### src/rtl/npc_unit.sv
// Next-PC unit: selects the next fetch address from the D-stage control
// transfer, keeps the fetch PC register, a sticky misaligned-fetch flag and a
// saturating count of accepted redirects.
module npc_unit (
  input  logic        clk,
  input  logic        reset,
  input  logic        stall,
  input  logic [31:0] d_pc,
  input  logic [2:0]  npc_op,
  input  logic        b_j,
  input  logic [25:0] imm26,
  input  logic [31:0] rs_d,
  output logic [31:0] f_pc,
  output logic [31:0] npc,
  output logic [31:0] d_link,
  output logic        redirect,
  output logic        adel_f,
  output logic [15:0] taken_cnt
);

  // D-stage control transfer encodings; 4-7 are reserved and behave as seq.
  typedef enum logic [2:0] {
    OP_SEQ    = 3'd0,
    OP_BRANCH = 3'd1,
    OP_JUMP   = 3'd2,
    OP_JR     = 3'd3
  } npc_op_e;

  localparam logic [31:0] RESET_PC = 32'h0000_3000;
  localparam logic [15:0] CNT_MAX  = 16'hFFFF;

  npc_op_e     op;
  logic [31:0] f_pc_plus4;
  logic [31:0] d_pc_plus4;
  logic [31:0] br_offset;
  logic [31:0] br_target;
  logic [31:0] j_target;

  assign op         = npc_op_e'(npc_op);
  assign f_pc_plus4 = f_pc + 32'd4;
  assign d_pc_plus4 = d_pc + 32'd4;
  // Sign-extended imm16 scaled to a word offset; the sum wraps modulo 2^32.
  assign br_offset  = {{14{imm26[15]}}, imm26[15:0], 2'b00};
  assign br_target  = d_pc_plus4 + br_offset;
  assign j_target   = {d_pc_plus4[31:28], imm26, 2'b00};
  assign d_link     = d_pc + 32'd8;

  // Next-PC mux and redirect flag, evaluated every cycle regardless of stall.
  always_comb begin
    // NOTE: defaults first so every path assigns both outputs and no latch is inferred.
    npc      = f_pc_plus4;
    redirect = 1'b0;
    case (op)
      OP_BRANCH: begin
        if (b_j) begin
          npc      = br_target;
          redirect = 1'b1;
        end
      end
      OP_JUMP: begin
        npc      = j_target;
        redirect = 1'b1;
      end
      OP_JR: begin
        npc      = rs_d;
        redirect = 1'b1;
      end
      default: ;
    endcase
  end

  // Fetch PC, sticky misalignment flag and redirect counter; all frozen on stall.
  always_ff @(posedge clk or posedge reset) begin
    if (reset) begin
      // NOTE: sequential state uses non-blocking assignments so every register samples pre-edge values.
      f_pc      <= RESET_PC;
      adel_f    <= 1'b0;
      taken_cnt <= '0;
    end else if (!stall) begin
      // A misaligned target is still loaded as-is; the flag reports it downstream.
      f_pc <= npc;
      if (npc[1:0] != 2'b00) adel_f <= 1'b1;
      if (redirect && (taken_cnt != CNT_MAX)) taken_cnt <= taken_cnt + 16'd1;
    end
  end

endmodule

### config.mk
export PLATFORM = asap7
export DESIGN_NAME = npc_unit
export DESIGN_NICKNAME = d
export VERILOG_FILES = /design/src/rtl/npc_unit.sv
export SDC_FILE = /design/constraint.sdc
export NUM_CORES = 1
export LEC_CHECK = 0
export ABC_AREA = 0
export BUFFER_PORTS_ARGS = -buffer_cell BUFx2_ASAP7_75t_R
export CAP_MARGIN = 20
export CORE_UTILIZATION = 35
export CORNER = BC
export CTS_CLUSTER_DIAMETER = 40
export DETAILED_ROUTE_END_ITERATION = 10
export GPL_TIMING_DRIVEN = 0
export MAX_ROUTING_LAYER = M5
export SETUP_SLACK_MARGIN = 50.0
export SLEW_MARGIN = 20
export SYNTH_ARGS = -nofsm -noshare
export SYNTH_HDL_FRONTEND = slang
export SYNTH_SLANG_ARGS = --single-unit
### constraint.sdc
# times in ps, capacitances in fF
create_clock -name clk -period 416 [get_ports clk]
set_clock_uncertainty 5 [all_clocks]
set_input_delay 62.4 -clock clk [delete_from_list [all_inputs] [get_ports clk]]
set_output_delay 62.4 -clock clk [all_outputs]
set_load 2 [all_outputs]
### asap7_excerpts/config.mk
# Some lines of asap7/config.mk
# A value set with ?= is a default, which the design's own settings replace.
export DONT_USE_CELLS          = *x1p*_ASAP7* *xp*_ASAP7*
export DONT_USE_CELLS          += SDF* ICG*
export IO_PLACER_H             ?= M4
export IO_PLACER_V             ?= M5
export MIN_ROUTING_LAYER       ?= M2
export MIN_CLK_ROUTING_LAYER   ?= M4
export MAX_ROUTING_LAYER       ?= M7
### asap7_excerpts/tech.lef
# Some lines of asap7/lef/asap7_tech_1x_201209.lef
LAYER M1
  TYPE ROUTING ;
  DIRECTION VERTICAL ;
  PITCH 0.036 ;
  WIDTH 0.018 ;
END M1
LAYER M2
  TYPE ROUTING ;
  DIRECTION HORIZONTAL ;
  WIDTH 0.018 ;
  PITCH 0.045 0.036 ;
END M2
LAYER M3
  TYPE ROUTING ;
  DIRECTION VERTICAL ;
  PITCH 0.036 ;
  WIDTH 0.018 ;
END M3
LAYER M4
  TYPE ROUTING ;
  DIRECTION HORIZONTAL ;
  PITCH 0.048 ;
  WIDTH 0.024 ;
END M4
LAYER M5
  TYPE ROUTING ;
  DIRECTION VERTICAL ;
  PITCH 0.048 ;
  WIDTH 0.024 ;
END M5
LAYER M6
  TYPE ROUTING ;
  DIRECTION HORIZONTAL ;
  PITCH 0.064 ;
  WIDTH 0.032 ;
END M6
LAYER M7
  TYPE ROUTING ;
  DIRECTION VERTICAL ;
  PITCH 0.064 ;
  WIDTH 0.032 ;
  TYPE ROUTING ;
  DIRECTION VERTICAL ;
END M7
# Some lines of asap7/lef/asap7sc7p5t_28_R_1x_220121a.lef
SITE asap7sc7p5t
  CLASS CORE ;
  SIZE 0.054 BY 0.270 ;
END asap7sc7p5t
### asap7_excerpts/setRC.tcl
# Some lines of asap7/setRC.tcl
# kohm/um and fF/um, for estimates until the routed wires are extracted.
set_layer_rc -layer M2 -resistance 4.62311E-02 -capacitance 1.84542E-01
set_layer_rc -layer M3 -resistance 3.63251E-02 -capacitance 1.53955E-01
set_layer_rc -layer M4 -resistance 2.03083E-02 -capacitance 1.89434E-01
set_layer_rc -layer M5 -resistance 1.93005E-02 -capacitance 1.71593E-01
set_layer_rc -layer M6 -resistance 1.18619E-02 -capacitance 1.76146E-01
set_layer_rc -layer M7 -resistance 1.25311E-02 -capacitance 1.47030E-01
set_wire_rc -signal -resistance 3.23151E-02 -capacitance 1.73323E-01
set_wire_rc -clock -resistance 5.13971E-02 -capacitance 1.44549E-01
### asap7_excerpts/cells.lib
/* An excerpt, not the whole library; the values are those that the flow read. It holds, for a
   selection of cell families, the type with the most total area after synthesis (run 1). Some cells
   of the worst setup path after layout (run 1) are included. Delay tables are given for some arcs
   of that path, cut to the rows and columns near its slews and loads. Of an arc's conditions, only
   those that set its delay on the path are kept. All files have the units and conditions of the
   first. Everything else is left out. */
/* asap7/lib/NLDM/asap7sc7p5t_AO_RVT_FF_nldm_211120.lib.gz */
library (asap7sc7p5t_AO_RVT_FF_nldm_211120) {
  delay_model : table_lookup;
  capacitive_load_unit (1,ff);
  leakage_power_unit : "1pW";
  time_unit : "1ps";
  voltage_unit : "1V";
  input_threshold_pct_fall : 50;
  input_threshold_pct_rise : 50;
  nom_temperature : 0;
  nom_voltage : 0.77;
  output_threshold_pct_fall : 50;
  output_threshold_pct_rise : 50;
  slew_lower_threshold_pct_fall : 10;
  slew_lower_threshold_pct_rise : 10;
  slew_upper_threshold_pct_fall : 90;
  slew_upper_threshold_pct_rise : 90;
  operating_conditions (PVT_0P77V_0C) {
    process : 1;
    temperature : 0;
    voltage : 0.77;
  }
  cell (AO21x1_ASAP7_75t_R) {
    area : 0.08748;
    leakage_power () {
      value : 82.0151;
    }
    pin (Y) {
      direction : output;
      function : "(A1 * A2) + (B)";
    }
    pin (A1) {
      direction : input;
      capacitance : 0.620008;
    }
    pin (A2) {
      direction : input;
      capacitance : 0.634173;
    }
    pin (B) {
      direction : input;
      capacitance : 0.634463;
    }
  }
}
/* asap7/lib/NLDM/asap7sc7p5t_INVBUF_RVT_FF_nldm_220122.lib.gz */
library (asap7sc7p5t_INVBUF_RVT_FF_nldm_211120) {
  lu_table_template (delay_template_7x7_x1) {
    variable_1 : input_net_transition;
    variable_2 : total_output_net_capacitance;
  }
  cell (BUFx3_ASAP7_75t_R) {
    area : 0.08748;
    pin (Y) {
      direction : output;
      function : "A";
      timing () {
        related_pin : "A";
        timing_sense : positive_unate;
        timing_type : combinational;
        cell_rise (delay_template_7x7_x1) {
          index_1 ("10, 20, 40, 80");
          index_2 ("1.44, 2.88");
          values ( \
            "13.1278, 14.7776", \
            "15.8255, 17.495", \
            "19.397, 21.1285", \
            "24.01, 25.8579" \
          );
        }
      }
    }
    pin (A) {
      direction : input;
      capacitance : 0.693513;
    }
  }
}
/* asap7/lib/NLDM/asap7sc7p5t_OA_RVT_FF_nldm_211120.lib.gz */
library (asap7sc7p5t_OA_RVT_FF_nldm_211120) {
  lu_table_template (delay_template_7x7_x1) {
    variable_1 : input_net_transition;
    variable_2 : total_output_net_capacitance;
  }
  cell (OA22x2_ASAP7_75t_R) {
    area : 0.1458;
    pin (Y) {
      direction : output;
      function : "(A1 * B1) + (A1 * B2) + (A2 * B1) + (A2 * B2)";
      timing () {
        related_pin : "A1";
        timing_sense : positive_unate;
        timing_type : combinational;
        when : "(!A2 * B1 * !B2)";
        cell_fall (delay_template_7x7_x1) {
          index_1 ("10, 20");
          index_2 ("1.44, 2.88, 5.76");
          values ( \
            "18.7075, 21.3172, 25.6336", \
            "20.9276, 23.5338, 27.8138" \
          );
        }
      }
    }
    pin (A1) {
      direction : input;
      capacitance : 0.610814;
    }
    pin (A2) {
      direction : input;
      capacitance : 0.649591;
    }
    pin (B1) {
      direction : input;
      capacitance : 0.563203;
    }
    pin (B2) {
      direction : input;
      capacitance : 0.618206;
    }
  }
}
/* asap7/lib/NLDM/asap7sc7p5t_SIMPLE_RVT_FF_nldm_211120.lib.gz */
library (asap7sc7p5t_SIMPLE_RVT_FF_nldm_250407) {
  lu_table_template (delay_template_7x7) {
    variable_1 : input_net_transition;
    variable_2 : total_output_net_capacitance;
  }
  cell (AND2x2_ASAP7_75t_R) {
    area : 0.08748;
    cell_leakage_power : 91.3895;
    leakage_power () {
      value : 91.3895;
    }
    pin (Y) {
      direction : output;
      function : "(A * B)";
    }
    pin (A) {
      direction : input;
      capacitance : 0.565527;
    }
    pin (B) {
      direction : input;
      capacitance : 0.577011;
    }
  }
  cell (NAND2x1_ASAP7_75t_R) {
    area : 0.08748;
    cell_leakage_power : 73.0228;
    leakage_power () {
      value : 73.0228;
    }
    pin (Y) {
      direction : output;
      function : "(!A) + (!B)";
    }
    pin (A) {
      direction : input;
      capacitance : 1.07898;
    }
    pin (B) {
      direction : input;
      capacitance : 1.08055;
    }
  }
  cell (OR3x2_ASAP7_75t_R) {
    area : 0.10206;
    pin (Y) {
      direction : output;
      function : "(A) + (B) + (C)";
      timing () {
        related_pin : "A";
        timing_sense : positive_unate;
        timing_type : combinational;
        cell_fall (delay_template_7x7) {
          index_1 ("5, 10, 20");
          index_2 ("1.44, 2.88, 5.76");
          values ( \
            "22.7368, 25.6574, 30.3851", \
            "23.9562, 26.8677, 31.597", \
            "26.8068, 29.7121, 34.4338" \
          );
        }
      }
    }
    pin (A) {
      direction : input;
      capacitance : 0.654571;
    }
    pin (B) {
      direction : input;
      capacitance : 0.613134;
    }
    pin (C) {
      direction : input;
      capacitance : 0.643408;
    }
  }
  cell (XNOR2x1_ASAP7_75t_R) {
    area : 0.17496;
    pin (Y) {
      direction : output;
      function : "(A * B) + (!A * !B)";
      timing () {
        related_pin : "B";
        timing_sense : positive_unate;
        timing_type : combinational;
        when : "A";
        cell_fall (delay_template_7x7) {
          index_1 ("10, 20, 40");
          index_2 ("1.44, 2.88");
          values ( \
            "16.2106, 19.374", \
            "19.1772, 22.3421", \
            "23.4853, 26.6843" \
          );
        }
      }
    }
    pin (A) {
      direction : input;
      capacitance : 1.68122;
    }
    pin (B) {
      direction : input;
      capacitance : 1.69924;
    }
  }
  cell (XNOR2x2_ASAP7_75t_R) {
    area : 0.16038;
    cell_leakage_power : 154.365;
    leakage_power () {
      value : 154.365;
    }
    pin (Y) {
      direction : output;
      function : "(A * B) + (!A * !B)";
    }
    pin (A) {
      direction : input;
      capacitance : 1.08224;
    }
    pin (B) {
      direction : input;
      capacitance : 1.01434;
    }
  }
}
/* asap7/lib/NLDM/asap7sc7p5t_SEQ_RVT_FF_nldm_220123.lib */
library (asap7sc7p5t_SEQ_RVT_FF_nldm_220123) {
  lu_table_template (delay_template_7x7) {
    variable_1 : input_net_transition;
    variable_2 : total_output_net_capacitance;
  }
  cell (DFFASRHQNx1_ASAP7_75t_R) {
    area : 0.37908;
    leakage_power () {
      value : 190.671;
    }
    pin (QN) {
      direction : output;
      function : "IQN";
      timing () {
        related_pin : "CLK";
        timing_sense : non_unate;
        timing_type : rising_edge;
        cell_fall (delay_template_7x7) {
          index_1 ("20, 40");
          index_2 ("1.44, 2.88");
          values ( \
            "44.7739, 51.0991", \
            "48.9207, 55.2367" \
          );
        }
      }
    }
    pin (CLK) {
      direction : input;
      capacitance : 0.503152;
    }
    pin (D) {
      direction : input;
      capacitance : 0.623429;
    }
    pin (RESETN) {
      direction : input;
      capacitance : 0.802909;
    }
    pin (SETN) {
      direction : input;
      capacitance : 1.16446;
    }
    ff (IQN,IQNN) {
      clear : "!SETN";
      clocked_on : "CLK";
      next_state : "!D";
      preset : "!RESETN";
    }
  }
}
# == Yosys cells after proc, flatten, opt, wreduce, memory -nomap -nowiden ==
# Cells that the tools add are included.
# word_totals
word_cells,22
register_bits,49
# classes
bitwise,1
mux,4
reduce_logical,5
eq_ne,4
add_sub_neg,5
# ops
operator,count
case mux 32 bit (3 select lines),1
"adder 32 x 3 -> 32 bit, second input constant",2
adder 32 bit,1
"adder 32 x 4 -> 32 bit, second input constant",1
2-to-1 mux 32 bit,1
"adder 16 x 1 -> 16 bit, second input constant",1
"inequality test 16 bit, second input constant",1
"== test 3 x 2 -> 1 bit, second input constant",2
AND reduction 2 bit,2
"== test 3 x 1 -> 1 bit, second input constant",1
case mux 1 bit (2 select lines),1
nonzero test 2 bit,1
OR reduction 2 bit,1
logical AND 1 bit,1
2-to-1 mux 1 bit,1
inverter 1 bit,1

# == Logic depth before layout (Yosys ltp) ==
# Gate-level depths: netlist (run 1).
# depth
ltp_word,6
ltp_mapped,14
ltp_nobuf,13

# == Worst setup path after synthesis (run 1) ==
# Ideal clock, no wire load.
# synth_timing
path_kind,input-to-output
startpoint,input d_pc[3]
endpoint,output npc[29]
path_buffers,3
setup_slack_ps,-21.9
t_arrival_ps,370.5
required_time_ps,348.6
cell_stages,14
path_cell_list,BUFx2 -> AND4x1 -> BUFx3 -> BUFx2 -> AND5x1 -> AOI21x1 -> AND2x2 -> OA211x2 -> AO21x1 -> AND4x1 -> OR2x2 -> AND4x1 -> OR5x1 -> AO21x1
# synth_between
elab_chain_cells,4
# synth_lines
item,line_no,source
start: declaration,8,"input logic [31:0] d_pc,"
adder 32 x 3 -> 32 bit *,41,assign d_pc_plus4 = d_pc + 32'd4;
adder 32 bit,44,assign br_target = d_pc_plus4 + br_offset;
2-to-1 mux 32 bit,55,if (b_j) begin
case mux 32 bit (3 select lines) *,53,case (op)
end: declaration,14,"output logic [31:0] npc,"
# Mark *: on every way between the ends. The rest lies on a longest branch, timed or not.

# == Worst setup path in the final report (run 1) ==
# layout_timing
startpoint,register f_pc[6]
endpoint,output npc[30]
# layout_between
elab_chain_cells,3
# layout_lines
item,line_no,source
start: declaration,13,"output logic [31:0] f_pc,"
start signal: assignment,81,f_pc <= npc;
adder 32 x 3 -> 32 bit *,40,assign f_pc_plus4 = f_pc + 32'd4;
2-to-1 mux 32 bit,55,
case mux 32 bit (3 select lines) *,53,
# Marked as above.

# == The excerpt's cells in the synthesized netlist (run 1) ==
# synth_cells_by_type
lib_cell,count,area_um2
DFFASRHQNx1,49,18.575
XNOR2x2,88,14.113
AO21x1,71,6.211
AND2x2,70,6.124
NAND2x1,67,5.861
OA22x2,2,0.292
OR3x2,2,0.204
BUFx3,2,0.175
XNOR2x1,1,0.175
other types (36),590,61.192
total,942,112.922

# == Slew, load and delay along the final worst setup path (run 1) ==
# Loads are pin plus wire capacitance. Wire resistance can move a delay away from a plain table lookup.
# layout_launch
path_kind,reg-to-output
launch_clock_arrival_ps,45.5
# layout_arcs
lib_cell,pins,edges,input_wire_delay_ps,in_slew_ps,output_load_fF,cell_delay_ps
DFFASRHQNx1,CLK to QN,rise to fall,0.0,23.5,1.54,45.9
OR5x1,E to Y,fall to fall,0.1,19.7,1.81,38.1
OR5x2,A to Y,fall to fall,0.2,17.6,3.26,39.2
OR3x2,A to Y,fall to fall,0.5,19.4,1.82,27.3
OR5x1,A to Y,fall to fall,0.2,11.2,1.76,30.4
OR4x2,A to Y,fall to fall,0.2,17.7,2.46,33.2
OR3x2,A to Y,fall to fall,0.2,15.2,3.98,30.0
XNOR2x1,B to Y,fall to fall,0.4,17.4,1.63,18.8
OA22x2,A1 to Y,fall to fall,0.2,15.7,0.53,18.3
OA211x2,B to Y,fall to fall,0.0,6.4,1.50,26.1
OAI21x1,A2 to Y,fall to rise,0.2,11.3,2.47,13.5
BUFx3,A to Y,rise to rise,0.5,21.2,2.16,16.8
# layout_capture
t_arrival_ps,386.1
required_time_ps,348.6
setup_slack_ps,-37.5

==> flow_summary.yaml, run 1 <==
synthesis:
  synth_area_leaders: "DFFASRHQNx1, XNOR2x2, XOR2x2"
  synth_flop_cell: "DFFASRHQNx1"
  ys_warn_count: 1
  synth_area_um2: 112.9
  synthCells: 942
  synth_area_leader_cell: "DFFASRHQNx1"
  yosysSeqAreaShare_pct: 16.45
  synthArstFlopShare_pct: 100.0
  synth_top_area_share_pct: 16.45
  ys_ff_latch: 49
  ys_types: 45
  syn_avg_cell_area_um2: 0.1199
clocking:
  clk_pin_slew_ps: 23
  cts_root_buf: "BUFx4"
  clock_sinks: 49
  cts_tree: "done"
  htree_levels: 2
  cts_made_buffers: 5
  cts_buffer_depth: 2
  clk_latency_ps: 46
  cts_hold_buf: 0
route:
  dr.pass1.iters: 6
  drt_wl_total_um: 3537
  drc: 0
  first_iter_violations: 221
  wl_per_cell_um: 2.498
  vias: 10570
  drtAntennaViolNets: 0
  routed_via_density: 7.465
cells_and_area:
  antennaDiodeCount: 0
  fin_nets: 1381
  layout-drive-gt1-share_pct: 57.32
  final_util_pct: 46.63
  syn_to_final_growth_pct: 31.92
  fin_cells: 1416
global_routing:
  grt_pass1_vias: 9567
  track_usage_pct: 13.47
  grt_overflow: 0
  grt_pass1_wl_um: 5290
  grt_max_degree: 28
die:
  die_x_um: 19.96
  ios: 211
  start_util_pct: 35.35
  core-area_um2: 319.5
  die-area_um2: 398.5
  std_cell_rows: 66
  die_h_um: 19.96
timing:
  setup_viol: 15
  finalCritPeriodShare_pct: 109.0
  setup_tns_ps: -272.8
  worst_slack_ps: -37.55
  period_needed_ps: 453.5
  max_slew_margin_pct: 71.61
  slew_viol_final: 0
  max_freq_ghz: 2.205
  worstMarginPinSlew_ps: 90.84
  rsz0062_at_grt: "true"
  hold_viol: 0
outcome:
  outcome: "finished, violations left"
  violations: "setup timing"
critical_path:
  crit_chain: "OR5x1 -> OR5x2 -> OR3x2 -> OR5x1 -> OR4x2 -> OR3x2 -> XNOR2x1 -> OA22x2 -> OA211x2 -> OAI21x1 -> BUFx3"
  cp_slowest_cell: "DFFASRHQNx1"
  end_kind: "output port"
  cp.required_ps: 349
  critPathMaxStageDelay_ps: 46
  path_class: "reg -> out"
  crit_fanout: 4
  start_kind: "flop"
  arrival_ps: 386
power_and_ir_drop:
  p_per_area_mw_per_mm2: 6693
  ir_worst_vdd_v: 0.002378
  cellLeakagePower_nw: 99.64
job:
  max-cap-violations: 0
placement:
  dp_hpwl_um: 2885
  io_buffers: 194
  dp_cells: 1317
  routabilityCongestion: 0.6810
min_path:
  holdCritPathClass: "in -> async"
[placed cells by master (no fill, tap or decap), types with 48 or more instances in the layout]
cell type,n
AND2x2,59
TIEHIx1,49
AO21x1,65
BUFx3,102
INVx1,86
NAND2x1,62
AND3x1,54
XNOR2x2,88
DFFASRHQNx1,49
BUFx2,204
OA21x2,48
[per-layer routing]
layer	GRT usage, %	up-vias	wire (µm)
M1	-	4016	-
M2	24.88	5731	1389
M3	20.72	689	1674
M4	1.563	135	307
M5	3.111	0	165
M6	-	0	0
M7	-	-	0
[flip-flops by register name (all words and copies together), names as in the netlist]
signal	count
taken_cnt	16
f_pc	32
adel_f	1
[Yosys cell counts (all sizes together), types with 6 or more instances]
| cell type | count |
|---|---|
| OR5 | 8 |
| NAND2 | 67 |
| AO21 | 71 |
| BUF | 59 |
| AO211 | 7 |
| AO222 | 24 |
| OR4 | 19 |
| MAJ | 6 |
| AND2 | 70 |
| DFFASRHQN | 49 |
| NAND3 | 9 |
| AND4 | 41 |
| OAI21 | 21 |
| INV | 88 |
| NOR2 | 17 |
| OA211 | 22 |
| XNOR2 | 89 |
| AO32 | 9 |
| AOI21 | 10 |
| AO221 | 15 |
| OR2 | 24 |
| OA21 | 48 |
| AND3 | 56 |
| OR3 | 33 |
| AND5 | 15 |
| XOR2 | 39 |
[kinds of logic after synthesis]
logic type                 synth area share [%]
other                                   0.03873
and+or+nand+nor                           30.85
xor gates and xnor gates                  18.19
DFF                                       16.45
adders and majority gates                0.8780
AOI/OAI and AO/OA                         26.25
buffers and inverters                     7.347
[cell type report]
| class | instances | area [µm²] |
|---|---|---|
| plain buffers | 59 | 6.328 |
| clock buffers | 5 | 0.5103 |
| clock inverters | 3 | 0.2916 |
| fillers | 1775 | 170.5 |
| inverters | 88 | 3.878 |
| multi-input cells | 745 | 89.08 |
| flip-flops and latches | 49 | 18.57 |
| well taps | 132 | 3.849 |
| tie cells | 49 | 2.143 |
| repair buffers | 286 | 24.30 |
[what timing repair did]
item | in CTS | in global routing
endpoints found under the setup margin | 31 | 32
gates cloned | 3 | 0
setup buffers | 67 | 21
gates resized for setup | 94 | 21
pin swaps | 85 | 42
[report_power, final]
part           total [W]  internal (W)  switching [W]
Combinational   0.000651      0.000361       0.000290
Sequential      0.000244      0.000200      0.0000442
Clock           0.000101     0.0000348      0.0000666
[stage by stage]
step                instance area, µm²  setup slack [ps]  hold WS (ps)  total power (W)
finish                           149.0            -37.55         24.32        0.0009970
global route                     149.0            -45.28         23.99         0.001031
CTS                              146.4            -55.20         24.71        0.0009825
detailed placement               135.1            -52.59         38.72        0.0008332
global placement                 134.8            -51.81         38.73        0.0008308
floorplan                        116.8            -5.024         36.67        0.0006839
[path summary, 6_finish.rpt]
path / cells after the start / start / end / slack, ps
max in group asynchronous: 3 / reset / f_pc[12] / 313
max reg2reg: 13 / f_pc[6] / f_pc[30] / 33
min reg2reg: 1 / taken_cnt[13] / taken_cnt[13] / 40
min in group clk: 1 / taken_cnt[13] / taken_cnt[13] / 40
min: 2 / reset / f_pc[29] / 24
max: 11 / f_pc[6] / npc[30] / -38
[critical path: cells and delay by family, from the launching register on]
kind,cells,cell delay [ps]
AOI/OAI and AO/OA,3,58
buffers and inverters,1,17
and+or+nand+nor,6,198
xor gates and xnor gates,1,19
DFF,1,46
(Power assumes the default switching activity.)
==> inputs of run 2 (changes only) <==
--- a/config.mk
+++ b/config.mk
@@ -8,12 +8,14 @@
 export ABC_AREA = 0
 export BUFFER_PORTS_ARGS = -buffer_cell BUFx2_ASAP7_75t_R
 export CAP_MARGIN = 20
+export CORE_MARGIN = 1
 export CORE_UTILIZATION = 35
 export CORNER = BC
 export CTS_CLUSTER_DIAMETER = 40
 export DETAILED_ROUTE_END_ITERATION = 10
 export GPL_TIMING_DRIVEN = 0
 export MAX_ROUTING_LAYER = M5
+export PLACE_DENSITY_LB_ADDON = 0.2
 export SETUP_SLACK_MARGIN = 50.0
 export SLEW_MARGIN = 20
 export SYNTH_ARGS = -nofsm -noshare
==> constraint.sdc (replaced) <==
# times in ps, capacitances in fF
create_clock -name clk -period 560 [get_ports clk]
set_clock_uncertainty 5 [all_clocks]
set_input_delay 84 -clock clk [delete_from_list [all_inputs] [get_ports clk]]
set_output_delay 84 -clock clk [all_outputs]
set_load 2 [all_outputs]
==> flow_summary.yaml, run 2 (synthesized netlist as in run 1, its figures left out) <==
route:
  vias: 10160
  wl_m3_um: 1580
  routedLengthm2_um: 1426
  dr.pass1.iters: 4
  drtAntennaViolNets: 0
  wl_m4_um: 256
  routed_via_density: 7.598
  drt_wl_total_um: 3438
  drc: 0
  wl_per_cell_um: 2.571
  first_iter_violations: 250
  top_layer_used: "M5"
cells_and_area:
  syn_to_final_growth_pct: 20.72
  final_cell_mix: "BUFx2, XNOR2x2, INVx1"
  fin_nets: 1302
  antennaDiodeCount: 0
  top_register: "f_pc"
  layout-drive-gt1-share_pct: 52.53
  layout_commonest_cell: "BUFx2"
  largest_reg_flops: 32
  final_util_pct: 42.67
  reg.largest.list: "f_pc x32, taken_cnt x16, adel_f x1"
clocking:
  cts_made_buffers: 5
  cts_buffer_depth: 2
  cts_hold_buf: 0
  clk_pin_slew_ps: 22
  cts_tree: "done"
  htree_levels: 2
  clock_sinks: 49
  cts_root_buf: "BUFx4"
  clk_latency_ps: 45
timing:
  period_needed_ps: 506.6
  hold_viol: 0
  max_freq_ghz: 1.974
  rsz0062_at_grt: "true"
  slew_viol_final: 0
  worst_slack_ps: 53.42
  max_slew_margin_pct: 78.40
  finalCritPeriodShare_pct: 90.46
  worstMarginPinSlew_ps: 69.11
  setup_viol: 0
  setup_tns_ps: 0
critical_path:
  ff2ff_setup_slack_ps: 178
  rr_worst_depth: 11
  path_class: "in -> out"
  crit_fanout: 10
  rr_endpoint: "f_pc[30]"
  worstReg2RegStart: "f_pc[4]"
  cp.required_ps: 471
  start_kind: "input port"
  arrival_ps: 418
  end_kind: "output port"
die:
  die_x_um: 19.96
  die-area_um2: 398.5
  core-area_um2: 319.5
  std_cell_rows: 66
  start_util_pct: 35.35
  die_h_um: 19.96
  ios: 211
min_path:
  min_to: "taken_cnt[13]"
  holdPathStages: 1
  hp-start: "taken_cnt[13]"
  holdCritPathClass: "reg -> reg"
power_and_ir_drop:
  design_power_total_w: 0.0006930
  cellLeakagePower_nw: 86.41
  ir_worst_vdd_v: 0.001884
  p_per_area_mw_per_mm2: 5084
global_routing:
  grt_pass1_vias: 9135
  grt_max_degree: 34
  grt_pass1_wl_um: 5099
  grt_overflow: 0
  track_usage_pct: 13.05
placement:
  routabilityCongestion: 0.6670
  dp_hpwl_um: 2897
  place_ws_ps: 25.81
  io_buffers: 194
outcome:
  outcome: "completed"
job:
  max-cap-violations: 0
run 2: stage by stage:
step	cells	hold slack (ps)	area, µm²
2_1_floorplan	990	36.67	115.0
3_3_place_gp	1316	38.73	133.0
3_5_place_dp	1317	38.28	133.3
4_1_cts	1331	38.86	135.5
5_1_grt	1337	40.34	136.3
6_report	1337	38.81	136.3
run 2: worst max-delay path by stage:
stage               startpoint  endpoint  slack [ps]  depth (start not counted)
finish                 d_pc[3]   npc[31]          53                         15
global route           d_pc[3]   npc[31]          47                         15
CTS                    d_pc[3]   npc[31]          50                         15
detailed placement     d_pc[7]   npc[31]          26                         15
global placement       d_pc[7]   npc[31]          25                         15
floorplan              d_pc[3]   npc[29]          79                         14
run 2: per-layer routing:
metal | GRT usage [%] | vias to the layer above
M4 | 1.428 | 142
M1 | - | 3861
M6 | - | 0
M5 | 3.242 | 0
M2 | 24.44 | 5543
M3 | 19.69 | 612
M7 | - | -
run 2: timing repair:
action	in CTS	in global routing
gates resized for setup	18	16
setup buffers	6	6
pin swaps	3	8
endpoints found under the setup margin	10	5
run 2: critical path: stages:
cell	delay (ps)
BUFx3	17
AND4x2	32
BUFx6f	18
BUFx4f	20
AND3x1	27
XNOR2x2	28
MAJx2	22
OR2x2	17
AO21x1	17
AO211x2	18
OA211x2	32
AND3x1	15
OR4x1	32
OAI21x1	14
BUFx2	17
run 2: area by class of cell:
| class | count | area, µm² |
|---|---|---|
| Fill cell | 1771 | 183.2 |
| Timing Repair Buffer | 207 | 15.51 |
| Buffer | 59 | 4.782 |
| Inverter | 88 | 3.864 |
| Clock buffer | 6 | 0.5832 |
| Multi-Input combinational cell | 745 | 86.84 |
| Sequential cell | 49 | 18.57 |
| Tie cell | 49 | 2.143 |
| Tap cell | 132 | 3.849 |
| Clock inverter | 2 | 0.1750 |
run 2: power breakdown:
group	total (W)	leakage [nW]	internal (W)	switching, W
logic	0.000439	80.0	0.000234	0.000205
clock network	0.0000723	0.554	0.0000263	0.0000460
registers	0.000182	5.81	0.000149	0.0000331
total	0.000693	86.4	0.000409	0.000284
==> inputs of run 3 (changes only) <==
--- a/config.mk
+++ b/config.mk
@@ -15,7 +15,6 @@
 export DETAILED_ROUTE_END_ITERATION = 10
 export GPL_TIMING_DRIVEN = 0
 export MAX_ROUTING_LAYER = M5
-export PLACE_DENSITY_LB_ADDON = 0.2
 export SETUP_SLACK_MARGIN = 50.0
 export SLEW_MARGIN = 20
 export SYNTH_ARGS = -nofsm -noshare
==> flow_summary.yaml, run 3 (synthesized netlist as in run 1, its figures left out) <==
outcome:
  outcome: "completed"
clocking:
  cts_made_buffers: 5
  clock_sinks: 49
  cts_root_buf: "BUFx4"
  clk_latency_ps: 46
  clk_pin_slew_ps: 23
  cts_buffer_depth: 2
  htree_levels: 2
  cts_tree: "done"
route:
  drt_wl_total_um: 3438
  routedLengthm2_um: 1398
  first_iter_violations: 245
  vias: 10210
  routed_via_density: 7.653
  wl_per_cell_um: 2.577
  wl_m4_um: 273
  drtAntennaViolNets: 0
  wl_m3_um: 1599
  drc: 0
  dr.pass1.iters: 4
power_and_ir_drop:
  design_power_total_w: 0.0006971
  ir_worst_vdd_v: 0.001836
  cellLeakagePower_nw: 85.96
  p_per_area_mw_per_mm2: 5115
timing:
  hold_slack_ps: 39.60
  rsz0062_at_grt: "true"
  slew_viol_final: 0
  max_slew_margin_pct: 72.50
  max_freq_ghz: 1.971
  period_needed_ps: 507.4
  setup_tns_ps: 0
  setup_viol: 0
  worstMarginPinSlew_ps: 88.00
  finalCritPeriodShare_pct: 90.61
  hold_viol: 0
cells_and_area:
  final_area_um2: 136.3
  top_register: "f_pc"
  antennaDiodeCount: 0
  fin_nets: 1299
  syn_to_final_growth_pct: 20.68
  layout-drive-gt1-share_pct: 52.08
  reg.largest.list: "f_pc x32, taken_cnt x16, adel_f x1"
  layout_commonest_cell: "BUFx2"
  final_cell_mix: "BUFx2, XNOR2x2, INVx1"
  largest_reg_flops: 32
critical_path:
  path_class: "in -> out"
  end_kind: "output port"
  arrival_ps: 418
  critPathMaxStageDelay_ps: 38
  crit_fanout: 10
  crit_chain: "BUFx2 -> AND4x1 -> BUFx2 -> NAND2x1 -> OR5x1 -> AND4x1 -> AND2x2 -> OA211x2 -> OA211x2 -> OR3x1 -> XOR2x2 -> AO21x1 -> OA21x2 -> BUFx2"
  path_common_cell: "BUFx2"
  cp_slowest_cell: "OR5x1"
  start_kind: "input port"
  cp.required_ps: 471
die:
  ios: 211
  die_x_um: 19.96
  core-area_um2: 319.5
  std_cell_rows: 66
  die_h_um: 19.96
  start_util_pct: 35.35
  die-area_um2: 398.5
global_routing:
  grt_overflow: 0
  use_m4_pct: 1.506
  grt_pass1_vias: 9140
  grt.busiest_layer: "M2"
  track_usage_pct: 12.97
  grt_pass1_wl_um: 5062
  grt_util_m3_pct: 19.44
  grt_max_degree: 29
  use_m2_pct: 24.27
placement:
  dp_hpwl_um: 2905
  dpl-instance-area_um2: 133.3
  routabilityCongestion: 0.6676
  io_buffers: 194
min_path:
  holdCritPathClass: "reg -> reg"
job:
  max-cap-violations: 0
## run 3: final timing paths
check / startpoint / endpoint / slack [ps] / cells past startpoint
max: d_pc[12] / npc[28] / 53 / 14
min: taken_cnt[13] / taken_cnt[13] / 40 / 1
max reg2reg: f_pc[6] / f_pc[30] / 176 / 11
min reg2reg: taken_cnt[13] / taken_cnt[13] / 40 / 1
max in group asynchronous: reset / f_pc[12] / 439 / 3
min in group asynchronous: reset / f_pc[27] / 45 / 2
## run 3: timing repair
action                                  in CTS  in global routing
setup buffers                                6                  3
gates resized for setup                     20                  8
endpoints found under the setup margin      10                  5
endpoints found under the hold margin        0                  0
pin swaps                                    2                  7
hold buffers                                 0                  0
## run 3: routing by layer
layer	vias up	share of wire, %
M1	3855	-
M2	5603	41
M3	620	47
M4	131	7.9
M5	0	4.8
M6	0	0
M7	-	0
## run 3: final cells by class
class,instances,area (µm²)
inverter,88,3.864
buffer,59,4.768
sequential,49,18.57
timing repair buffer,204,15.25
multi-input combinational,745,86.81
tie,49,2.143
clock inverter,3,0.5103
tap,132,3.849
clock buffer,5,0.5103
fill,1833,183.2
## run 3: critical path, delay by kind of cell
family / cells / cell delay, ps
buf+inv: 3 / 67
compound gates: 4 / 85
simple gates: 6 / 152
xor+xnor: 1 / 26
## run 3: stage by stage
step / instances / worst slack, ps / util, %
after CTS: 1331 / 50.03 / 42.52
final: 1334 / 52.56 / 42.66
after global placement: 1316 / 25.21 / 41.63
after global routing: 1334 / 44.84 / 42.66
after detailed placement: 1317 / 25.16 / 41.74
after floorplan: 990 / 78.89 / -
## run 3: where the power goes
group	switching [W]	internal (W)	total [W]
clock network	0.0000502	0.0000261	0.0000763
logic	0.000205	0.000234	0.000439
registers	0.0000330	0.000149	0.000182
